==> config.mk <==
export PLATFORM = asap7
export DESIGN_NAME = serial_tx
export DESIGN_NICKNAME = d
export VERILOG_FILES = /design/src/rtl/serial_tx.sv
export SDC_FILE = /design/constraint.sdc
export NUM_CORES = 1
export LEC_CHECK = 0
export BUFFER_PORTS_ARGS = -buffer_cell BUFx2_ASAP7_75t_R
export CORE_MARGIN = 2
export CORE_UTILIZATION = 44
export CORNER = BC
export CTS_CLUSTER_DIAMETER = 5
export DETAILED_ROUTE_END_ITERATION = 10
export GPL_TIMING_DRIVEN = 0
export PLACE_DENSITY = 0.65
export SLEW_MARGIN = 20
export SYNTH_ARGS = -nofsm -noshare
export SYNTH_HDL_FRONTEND = slang
export SYNTH_SLANG_ARGS = --single-unit
==> constraint.sdc <==
# times in ps, capacitances in fF
create_clock -name clc -period 330 [get_ports clc]
set_input_delay 66 -clock clc [delete_from_list [all_inputs] [get_ports clc]]
set_output_delay 66 -clock clc [all_outputs]
set_load 5 [all_outputs]
==> src/rtl/serial_tx.sv <==
// serial_tx: framed serial transmitter (start bit, LSB-first payload, stop bit)
// with every output registered and an asynchronous active-low reset.
module serial_tx #(
  parameter int CLKS_PER_BIT = 4,
  parameter int DATA_W = 8
) (
  input  logic              clc,
  input  logic              rst_n,
  input  logic              in_valid,
  input  logic [DATA_W-1:0] in_data,
  output logic              in_ready,
  output logic              tx,
  output logic              busy,
  output logic              done
);
  localparam int BAUD_W = $clog2(CLKS_PER_BIT);
  localparam int BIT_W = DATA_W > 1 ? $clog2(DATA_W) : 1;
  localparam logic [BAUD_W-1:0] BAUD_MAX = BAUD_W'(CLKS_PER_BIT - 1);
  localparam logic [BIT_W-1:0] BIT_MAX = BIT_W'(DATA_W - 1);
  typedef enum logic [1:0] {IDLE, START, DATA, STOP} state_t;
  state_t state_q, state_d;
  logic [BAUD_W-1:0] baud_q, baud_d;
  logic [BIT_W-1:0] bit_q, bit_d;
  logic [DATA_W-1:0] shift_q, shift_d;
  logic tx_q, tx_d, ready_q, ready_d, busy_q, busy_d, done_q, done_d;
  logic wrap;
  assign wrap = baud_q == BAUD_MAX;
  assign in_ready = ready_q;
  assign tx = tx_q;
  assign busy = busy_q;
  assign done = done_q;
  always_ff @(posedge clc or negedge rst_n) begin
    if (!rst_n) begin
      state_q <= IDLE;
      baud_q <= '0;
      bit_q <= '0;
      shift_q <= '0;
      tx_q <= 1'b1;
      ready_q <= 1'b1;
      busy_q <= 1'b0;
      done_q <= 1'b0;
    end else begin
      state_q <= state_d;
      baud_q <= baud_d;
      bit_q <= bit_d;
      shift_q <= shift_d;
      tx_q <= tx_d;
      ready_q <= ready_d;
      busy_q <= busy_d;
      done_q <= done_d;
    end
  end
  always_comb begin
    state_d = state_q;
    baud_d = (state_q == IDLE || wrap) ? '0 : baud_q + 1'b1;
    bit_d = bit_q;
    shift_d = shift_q;
    case (state_q)
      IDLE: if (in_valid && ready_q) begin
        state_d = START;
        shift_d = in_data;
      end
      START: if (wrap) begin
        state_d = DATA;
        bit_d = '0;
      end
      DATA: if (wrap) begin
        if (bit_q == BIT_MAX) state_d = STOP;
        else begin
          bit_d = bit_q + 1'b1;
          shift_d = shift_q >> 1;
        end
      end
      default: if (wrap) state_d = IDLE;
    endcase
  end
  // Outputs are decoded from the next state so the registers line up with state_q.
  always_comb begin
    tx_d = state_d == START ? 1'b0 : state_d == DATA ? shift_d[0] : 1'b1;
    busy_d = state_d != IDLE;
    ready_d = state_d == IDLE;
    done_d = state_d == STOP && baud_d == BAUD_MAX;
  end
endmodule

==> summary.txt, run 1 <==
Outcome
  – Result of the run: completed

Worst setup path
  – Critical path launch point: baud_q[1]$_DFF_PN0_
  – Worst Path Required: around 350 ps
  – Slowest cell on the critical path: DFFASRHQNx1_ASAP7_75t_R
  – Startpoint types: register
  – Ordered list of cells on the worst path: NOR3x1 -> AO32x1 -> BUFx6f -> OA22x2 -> NAND2x1
  – Worst Path Max Fanout: 7
  – FF-to-FF Start: baud_q[1]$_DFF_PN0_
  – Critical Path Sink Type: register
  – Worst EP arrival: between 200 and 250 ps
  – CP Class: reg2reg
  – Critical path's largest stage delay: between 60 and 70 ps

Drt
  – Routed len/inst: approximately 1.4 um
  – M2 wire length: 96 um
  – Number of design rule violations left after detail routing: 0
  – M4 Wirelength: about 20 um
  – Routed WL: about 240 um
  – Initial drt markers: 29
  – Detail Route Antenna Nets: 0
  – Number of iterations in the first detailed-routing pass: 3
  – WL M3: about 110 um
  – Count of vias placed by the detailed router: 920
  – Detail-routed via count per cell: around 5.5

Die
  – Die width: roughly 9.7 um
  – Boundary pin count: 15
  – Die Y: between 9 and 10 um
  – Total Die Area: 94.4 sq um
  – FP Rows: 20
  – Starting density of the core: 0.474
  – Area of the core: between 30 and 40 sq um

Synth
  – Sequential share of the synthesized area: 0.501
  – Fraction of registers with async set/reset: 1.00
  – Cells after Synth: 91
  – Total of flip-flops plus latches after synthesis: 19
  – Post-synthesis cell area: between 10 and 15 sq um
  – Number of distinct library cells after synthesis: 30
  – Post-synthesis average cell area: roughly 0.16 sq um
  – Most used DFF post-synth: DFFASRHQNx1_ASAP7_75t_R
  – YS warnings: 1

Finish
  – Most frequent cells in the layout: DFFASRHQNx1_ASAP7_75t_R, TIEHIx1_ASAP7_75t_R, INVx1_ASAP7_75t_R, BUFx2_ASAP7_75t_R, NOR2x1_ASAP7_75t_R
  – NumNets Final: around 140
  – Antenna diode count: 0
  – Layout cell share with drive strength beyond 1: 0.315
  – Count of filler cells inserted in the layout: roughly 190
  – Footprint of the flip-flops and latches: about 7.2 sq um
  – Multi-input gate area: between 5 and 6 sq um
  – Layout Area Growth over Synthesis: 22.7%

Clock tree
  – CTS tree: built
  – Insertion delay of the later-clocked pin in the worst-skew pair: between 30 and 40 ps
  – Resize count post-CTS: 0
  – Clock slew seen by the registers of the worst setup and hold paths: 24 ps
  – Clock tree root buffer cell: BUFx2_ASAP7_75t_R
  – Buffer levels on the longest clock path: 2
  – Total of hold buffers inserted after clock tree synthesis: 0
  – TritonCTS Buffers: 3
  – Number of clock sinks seen by CTS: 19
  – Number of buffers added for setup after CTS: 0
  – Depth of the CTS H-tree: 1

Global routing
  – Busiest layer in global routing: M2
  – GRT Residual Overflow: 0
  – M4 GRT Util: 0.0154
  – Via count of the first global-routing pass: 881
  – Overall global routing resource usage: 0.0314
  – M2 usage: 0.0659
  – Wire length of the first global-routing pass: 392 um
  – GR Util M3: 0.0558
  – Pin count of the biggest net entering global routing: 20

Placement
  – Routability Congestion: a little over 0.5
  – Count of input and output buffers: 14
  – Post-placement worst setup slack: around 150 ps
  – Placed wire-length estimate: 188 um

Timing
  – Worst Max-Slew Pin Slew: just over 60 ps
  – Final number of hold-violating endpoints: 0
  – Worst Setup Slack, final: 149 ps
  – Max Clock Freq: approximately 5500 MHz
  – Total negative slack for setup checks: 0 ps
  – Tightest hold margin: roughly 37 ps
  – Final clock period utilization by the worst path: 0.547
  – RSZ-0062 raised after global routing: no
  – Rel. slew slack: 0.806
  – Final number of setup-violating endpoints: 0
  – Clk_skew: ~2.7 ps
  – Final period demand of the worst path: about 180 ps
  – Final-report max-slew violation count: 0

Power
  – Worst IR drop on VDD: between 9000 and 10000 uV
  – Power per standard cell area: around 24000 nW/um^2
  – Static power due to leakage: approximately 0.0075 uW

Worst hold path
  – Min-delay worst type: in2async

Run
  – Max-capacitance violation count: 0
## path summary, 6_finish.rpt
path | to | slack [ps] | cells after the start
max reg2reg | shift_q[0]$_DFF_PN0_ | 149 | 5
min | shift_q[4]$_DFFE_PN0P_ | 37 | 1
max in group asynchronous | in_ready$_DFF_PN1_ | 260 | 1
min in group clc | shift_q[7]$_DFFE_PN0P_ | 43 | 2
min reg2reg | bit_q[1]$_DFFE_PN0P_ | 46 | 1
max | shift_q[0]$_DFF_PN0_ | 149 | 5
## routing by layer
metal	vias to the layer above	part of all wire
M1	355	-
M2	517	0.40
M3	36	0.46
M4	12	0.083
M5	0	0.058
M6	0	0
M7	-	0
## synth_stat cells, types with 2 or more instances
master	instances	area, sq um
AND2x2_ASAP7_75t_R	4	0.350
AND3x1_ASAP7_75t_R	2	0.175
AO221x1_ASAP7_75t_R	6	0.875
AO32x1_ASAP7_75t_R	2	0.233
AOI21x1_ASAP7_75t_R	2	0.233
BUFx6f_ASAP7_75t_R	3	0.437
DFFASRHQNx1_ASAP7_75t_R	19	7.20
INVx1_ASAP7_75t_R	18	0.787
NAND2x1_ASAP7_75t_R	5	0.437
NOR2x1_ASAP7_75t_R	7	0.612
NOR3x1_ASAP7_75t_R	2	0.321
OA22x2_ASAP7_75t_R	2	0.292
OR2x2_ASAP7_75t_R	2	0.175
## where the power goes
group,total (uW),switching [uW],internal (uW)
clock,42.4,26.2,16.2
combinational,216,108,108
sequential,158,23.9,134
## through the flow
step	utilization	area, sq um	std cells	power (uW)
floorplan	-	15.2	109	347
global placement	0.572	17.4	163	374
detailed placement	0.572	17.4	163	377
CTS	0.582	17.6	167	419
global route	0.582	17.6	167	431
finish	0.582	17.6	167	417
## sequential cells by signal, indices dropped and copies added, names as in the netlist
signal / cells
busy: 1
tx: 1
state_q: 2
in_ready: 1
bit_q: 3
done: 1
shift_q: 8
baud_q: 2
## logic make-up (layout without fill, tap and decap cells)
group / Yosys count / count (layout) / share of synthesized area
XOR/XNOR: 2 / 2 / 0.0223
AO/OA/AOI/OAI: 18 / 18 / 0.173
AND/OR/NAND/NOR: 28 / 28 / 0.205
other: 1 / 19 / 0.00304
flip-flops: 19 / 19 / 0.501
buffers and inverters: 23 / 41 / 0.0953
## worst max-delay path, delay by kind of cell, from the launching register on
family,cells,cell delay [ps]
buffers and inverters,1,16
AOI/OAI and AO/OA,2,54
and+or+nand+nor,2,38
DFF,1,60
## final cells by class
cell class,instances,share of cell area
tap,40,0.0661
multi-input combinational,48,0.326
tie,19,0.0471
inverter,19,0.0479
sequential,19,0.408
timing repair buffer,14,0.0579
buffer,4,0.0298
clock buffer,4,0.0165
Note: power is estimated with default switching activity, not from simulation.
==> run 2: changes to the inputs <==
--- a/config.mk
+++ b/config.mk
@@ -12,7 +12,7 @@
 export CTS_CLUSTER_DIAMETER = 5
 export DETAILED_ROUTE_END_ITERATION = 10
 export GPL_TIMING_DRIVEN = 0
-export PLACE_DENSITY = 0.65
+export PLACE_DENSITY = 0.68
 export SLEW_MARGIN = 20
 export SYNTH_ARGS = -nofsm -noshare
 export SYNTH_HDL_FRONTEND = slang
==> constraint.sdc (replaced) <==
# times in ps, capacitances in fF
create_clock -name clc -period 145 [get_ports clc]
set_input_delay 29 -clock clc [delete_from_list [all_inputs] [get_ports clc]]
set_output_delay 29 -clock clc [all_outputs]
set_load 5 [all_outputs]
==> run 2 against run 1 <==
Critical endpoint is now tx$_DFF_PN1_. The flow now finishes with violations (setup timing). Die area did not move. Wire length rose by 12%. Total power rose to 2.6 times the previous value. Clock-buffer cell count did not move. Register-to-register slack got worse by 170 ps. Fmax rose by 8.3%. Global-route usage rose by 0.29 points. Via count rose by 6.8%. Utilization rose by 5.8 points. Non-clock buffer count rose by 16. Worst setup slack got worse by 170 ps. First-iteration DRC count rose by 21%.
==> summary.txt, run 2 (synthesized netlist as in run 1, its figures left out) <==
Outcome
  – Result of the run: finished, violations left
  – Violations in the final reports: setup timing

Clock tree
  – CTS tree: built
  – TritonCTS Buffers: 3
  – Buffer levels on the longest clock path: 2
  – Insertion delay of the later-clocked pin in the worst-skew pair: about 34 ps
  – Clock slew seen by the registers of the worst setup and hold paths: 25 ps
  – Number of clock sinks seen by CTS: 19
  – Depth of the CTS H-tree: 1
  – Clock tree root buffer cell: BUFx2_ASAP7_75t_R

Timing
  – RSZ-0062 raised after global routing: yes
  – Total negative slack for setup checks: -208 ps
  – Tightest hold margin: slightly above 6 ps
  – Final-report max-slew violation count: 0
  – Final number of setup-violating endpoints: 14
  – Worst Max-Slew Pin Slew: around 64 ps
  – Rel. slew slack: 0.799
  – Final period demand of the worst path: between 150 and 200 ps
  – Final clock period utilization by the worst path: 1.15
  – Max Clock Freq: 5990 MHz
  – Worst Setup Slack, final: -21.8 ps
  – Clk_skew: ~3.7 ps
  – Final number of hold-violating endpoints: 0

Global routing
  – Via count of the first global-routing pass: between 900 and 1000
  – Pin count of the biggest net entering global routing: 20
  – GRT Residual Overflow: 0
  – Overall global routing resource usage: 0.0343
  – Wire length of the first global-routing pass: ~430 um

Die
  – Total Die Area: ~94 sq um
  – Area of the core: roughly 30 sq um
  – Boundary pin count: 15
  – Die width: 9.72 um
  – Starting density of the core: 0.474
  – FP Rows: 20
  – Die Y: around 9.7 um

Finish
  – Layout Area Growth over Synthesis: 34.9%
  – Layout cell share with drive strength beyond 1: 0.427
  – Top reg by flops: shift_q
  – Antenna diode count: 0
  – Most frequent cells in the layout: DFFASRHQNx1_ASAP7_75t_R, TIEHIx1_ASAP7_75t_R, BUFx2_ASAP7_75t_R
  – Largest registers: shift_q x8, bit_q x3
  – Count of filler cells inserted in the layout: between 150 and 200
  – Max reg flops: 8
  – NumNets Final: 155
  – Post-Layout Cell Count: around 180

Worst setup path
  – Startpoint types: register
  – Cell repeated most along the worst path: BUFx6f_ASAP7_75t_R
  – Critical Path Sink Type: register
  – Critical path's largest stage delay: 46 ps
  – Slowest cell on the critical path: DFFASRHQNx1_ASAP7_75t_R
  – CP Class: reg2reg
  – Worst EP arrival: about 190 ps
  – Worst Path Max Fanout: 7
  – Ordered list of cells on the worst path: BUFx6f -> OA31x2 -> AO32x1 -> BUFx6f -> OA22x2 -> AOI21x1
  – Worst Path Required: roughly 170 ps

Drt
  – Number of iterations in the first detailed-routing pass: 4
  – Detail Route Antenna Nets: 0
  – Routed WL: around 270 um
  – Routed len/inst: about 1.5 um
  – Detail-routed via count per cell: 5.37
  – Number of design rule violations left after detail routing: 0
  – Initial drt markers: 35
  – Count of vias placed by the detailed router: ~1000

Worst hold path
  – Min-delay worst type: in2reg

Placement
  – Placed wire-length estimate: between 150 and 200 um
  – Count of input and output buffers: 14
  – Routability Congestion: roughly 0.48
  – Dpl cells: roughly 160
  – Post-placement worst setup slack: -30.4 ps

Run
  – Max-capacitance violation count: 0

Power
  – Static power due to leakage: between 0.009 and 0.01 uW
  – Power consumption: 1070 uW
  – Worst IR drop on VDD: 21700 uV
  – Power per standard cell area: between 50000 and 60000 nW/um^2
## run 2: cell count changes in the layout (fill, tap and decap cells not counted), sizes merged
cell,previous run,this run
BUF,22,38
## run 2: through the flow
stage / instance area (sq um) / utilization
after floorplan: 15.2 / -
after global placement: 17.4 / 0.572
after detailed placement: 17.4 / 0.572
after CTS: 18.7 / 0.618
after global routing: 19.4 / 0.639
final: 19.4 / 0.639
## run 2: layout make-up
type,count,area (sq um),share of cell area
sequential,19,7.20,0.371
multi-input combinational,48,6.02,0.311
timing repair buffer,30,2.42,0.125
tap,40,1.17,0.0602
inverter,19,0.875,0.0451
tie,19,0.831,0.0429
buffer,4,0.583,0.0301
clock buffer,4,0.292,0.0150
## run 2: what timing repair did
action | CTS | global route
pin swaps | 10 | 2
setup endpoints to repair | 16 | 17
endpoints found under the hold margin | 0 | 7
gates resized for setup | 2 | 6
setup buffers | 11 | 4
hold buffers | 0 | 1
## run 2: path summary, 6_finish.rpt
kind | from | endpoint | slack [ps] | cells past startpoint
worst min-delay path | in_data[0] | shift_q[0]$_DFF_PN0_ | 6 | 3
worst max-delay path | state_q[0]$_DFF_PN0_ | tx$_DFF_PN1_ | -22 | 6
worst min register to register | bit_q[2]$_DFFE_PN0P_ | bit_q[1]$_DFFE_PN0P_ | 47 | 1
max in group asynchronous | rst_n | in_ready$_DFF_PN1_ | 103 | 2
min in group asynchronous | rst_n | baud_q[0]$_DFF_PN0_ | 10 | 2
worst max register to register | state_q[0]$_DFF_PN0_ | tx$_DFF_PN1_ | -22 | 6
## run 2: per-layer routing
metal,vias to the layer above,track usage,wire [um]
M5,0,0.0177,13
M1,386,-,-
M2,538,0.0711,102
M3,47,0.0677,138
M7,-,0,0
M4,12,0.0104,17
M6,0,0,0
## run 2: report_power, final
group          internal, uW  switching (uW)
clock network          37.0            60.6
logic                   332             286
registers               305            50.3
total                   674             397
## run 2: worst max-delay path: cells and delay by family, from the launching register on
family / cells / cell delay [ps]
buffers and inverters: 2 / 34
AO/OA/AOI/OAI: 4 / 75
flip-flops: 1 / 46
==> run 3: changes to the inputs <==
--- a/config.mk
+++ b/config.mk
@@ -13,6 +13,7 @@
 export DETAILED_ROUTE_END_ITERATION = 10
 export GPL_TIMING_DRIVEN = 0
 export PLACE_DENSITY = 0.68
+export REMOVE_ABC_BUFFERS = 1
 export SLEW_MARGIN = 20
 export SYNTH_ARGS = -nofsm -noshare
 export SYNTH_HDL_FRONTEND = slang
==> run 3 against run 2 <==
The run still ends with setup timing unresolved. Largest cell class unchanged. Via count is 2.6% higher. Hold slack worse by 1.1 ps. Combinational power barely moved. Flip-flop and latch count did not move. Clock-buffer cell count did not move. Largest power group unchanged. Critical path type unchanged. First-iteration DRC count up 8.6%. Utilization is 1.1 points higher.
==> summary.txt, run 3 (synthesized netlist as in run 1, its figures left out) <==
Die
  – Die Y: a little under 10 um
  – Total Die Area: 94.4 sq um
  – FP Rows: 20
  – Boundary pin count: 15
  – Area of the core: 30.3 sq um
  – Starting density of the core: 0.474
  – Die width: 9.72 um

Timing
  – Clk_skew: about 3.2 ps
  – Final-report max-slew violation count: 0
  – Max Clock Freq: between 5000 and 6000 MHz
  – Rel. slew slack: 0.793
  – Final number of hold-violating endpoints: 0
  – Final number of setup-violating endpoints: 16
  – Worst Max-Slew Pin Slew: 66.4 ps
  – RSZ-0062 raised after global routing: yes
  – Final clock period utilization by the worst path: 1.20
  – Worst Setup Slack, final: -29.2 ps
  – Final period demand of the worst path: 174 ps

Clock tree
  – TritonCTS Buffers: 3
  – Clock slew seen by the registers of the worst setup and hold paths: 26 ps
  – Buffer levels on the longest clock path: 2
  – Depth of the CTS H-tree: 1
  – Number of clock sinks seen by CTS: 19
  – Clock tree root buffer cell: BUFx2_ASAP7_75t_R
  – CTS tree: built
  – Insertion delay of the later-clocked pin in the worst-skew pair: 34 ps

Global routing
  – Wire length of the first global-routing pass: ~440 um
  – Pin count of the biggest net entering global routing: 20
  – Overall global routing resource usage: 0.0353
  – GRT Residual Overflow: 0
  – Via count of the first global-routing pass: roughly 1000

Placement
  – Post-placement worst setup slack: -52.9 ps
  – Placed wire-length estimate: 188 um
  – Routability Congestion: between 0.5 and 0.6
  – Count of input and output buffers: 14

Finish
  – Layout Area Growth over Synthesis: 37.1%
  – Leading cell type in the layout, fill and taps excluded: BUFx3_ASAP7_75t_R
  – NumNets Final: about 160
  – Max reg flops: 8
  – Most frequent cells in the layout: BUFx3_ASAP7_75t_R, DFFASRHQNx1_ASAP7_75t_R, TIEHIx1_ASAP7_75t_R
  – Largest registers: shift_q x8, bit_q x3
  – Layout cell share with drive strength beyond 1: 0.435
  – Antenna diode count: 0
  – Top reg by flops: shift_q

Drt
  – Routed WL: roughly 280 um
  – Number of iterations in the first detailed-routing pass: 4
  – Count of vias placed by the detailed router: a little over 1000
  – Initial drt markers: 38
  – Detail-routed via count per cell: between 5 and 6
  – Detail Route Antenna Nets: 0
  – Number of design rule violations left after detail routing: 0
  – Routed len/inst: about 1.5 um

Worst setup path
  – Slowest cell on the critical path: DFFASRHQNx1_ASAP7_75t_R
  – CP Class: reg2reg
  – Ordered list of cells on the worst path: BUFx3 -> OR3x1 -> XNOR2x2 -> INVx2 -> OR3x2 -> INVx1
  – Critical path's largest stage delay: 55 ps
  – Worst Path Required: around 170 ps
  – Worst Path Max Fanout: 4
  – Worst EP arrival: 197 ps
  – Critical Path Sink Type: register
  – Startpoint types: register

Power
  – Power consumption: 1120 uW
  – Power per standard cell area: approximately 57000 nW/um^2
  – Worst IR drop on VDD: roughly 23000 uV
  – Static power due to leakage: approximately 0.0096 uW

Run
  – Max-capacitance violation count: 0

Worst hold path
  – Min-delay worst type: in2reg

Outcome
  – Result of the run: finished, violations left
  – Violations in the final reports: setup timing
[run 3: final timing paths]
path,cells after the start,start,slack [ps],endpoint
worst max-delay path,6,baud_q[0]$_DFF_PN0_,-29,in_ready$_DFF_PN1_
worst max register to register,6,baud_q[0]$_DFF_PN0_,-29,in_ready$_DFF_PN1_
worst min-delay path,3,in_data[0],5,shift_q[0]$_DFF_PN0_
worst min register to register,1,bit_q[2]$_DFFE_PN0P_,47,bit_q[1]$_DFFE_PN0P_
min in group asynchronous,2,rst_n,11,baud_q[0]$_DFF_PN0_
max in group asynchronous,2,rst_n,99,in_ready$_DFF_PN1_
[run 3: per-layer routing]
layer	track usage	up-vias	wire length, um
M4	0.0171	10	20
M3	0.0661	40	135
M2	0.0709	564	109
M1	-	395	-
M7	0	-	0
M5	0.0194	0	14
M6	0	0	0
[run 3: stage by stage]
step                      instance area (sq um)  TNS, ps  utilization  instances  hold slack [ps]
after floorplan                            14.6     -329            -        105             3.21
after global placement                     16.8     -470        0.555        159             38.8
after detailed placement                   16.8     -477        0.555        159             39.1
after CTS                                  19.0     -329        0.625        180             4.30
after global routing                       19.7     -341        0.650        187             3.57
final                                      19.7     -289        0.650        187             5.09
[run 3: worst max-delay path: cells and delay by family, from the launching register on]
kind	cells	cell delay (ps)
DFF	1	55
xor gates and xnor gates	1	26
and+or+nand+nor	2	47
buffers and inverters	3	33
[run 3: layout make-up]
class	instances	area (sq um)
Timing Repair Buffer	38	3.30
Tap cell	40	1.17
Clock buffer	4	0.452
Tie cell	19	0.831
Fill cell	152	10.6
Multi-Input combinational cell	48	5.90
Inverter	19	0.860
Sequential cell	19	7.20
[run 3: timing repair]
action / in CTS / in global routing
hold endpoints to repair: 6 / 0
setup buffers: 16 / 7
hold buffers: 1 / 0
setup endpoints to repair: 17 / 18
pin swaps: 11 / 2
resized for setup: 6 / 4
[run 3: report_power, final]
group	leakage [uW]	total, uW	switching [uW]	internal, uW
sequential	0.00214	368	62.8	305
combinational	0.00707	615	271	344
clock	0.000359	138	63.7	74.7
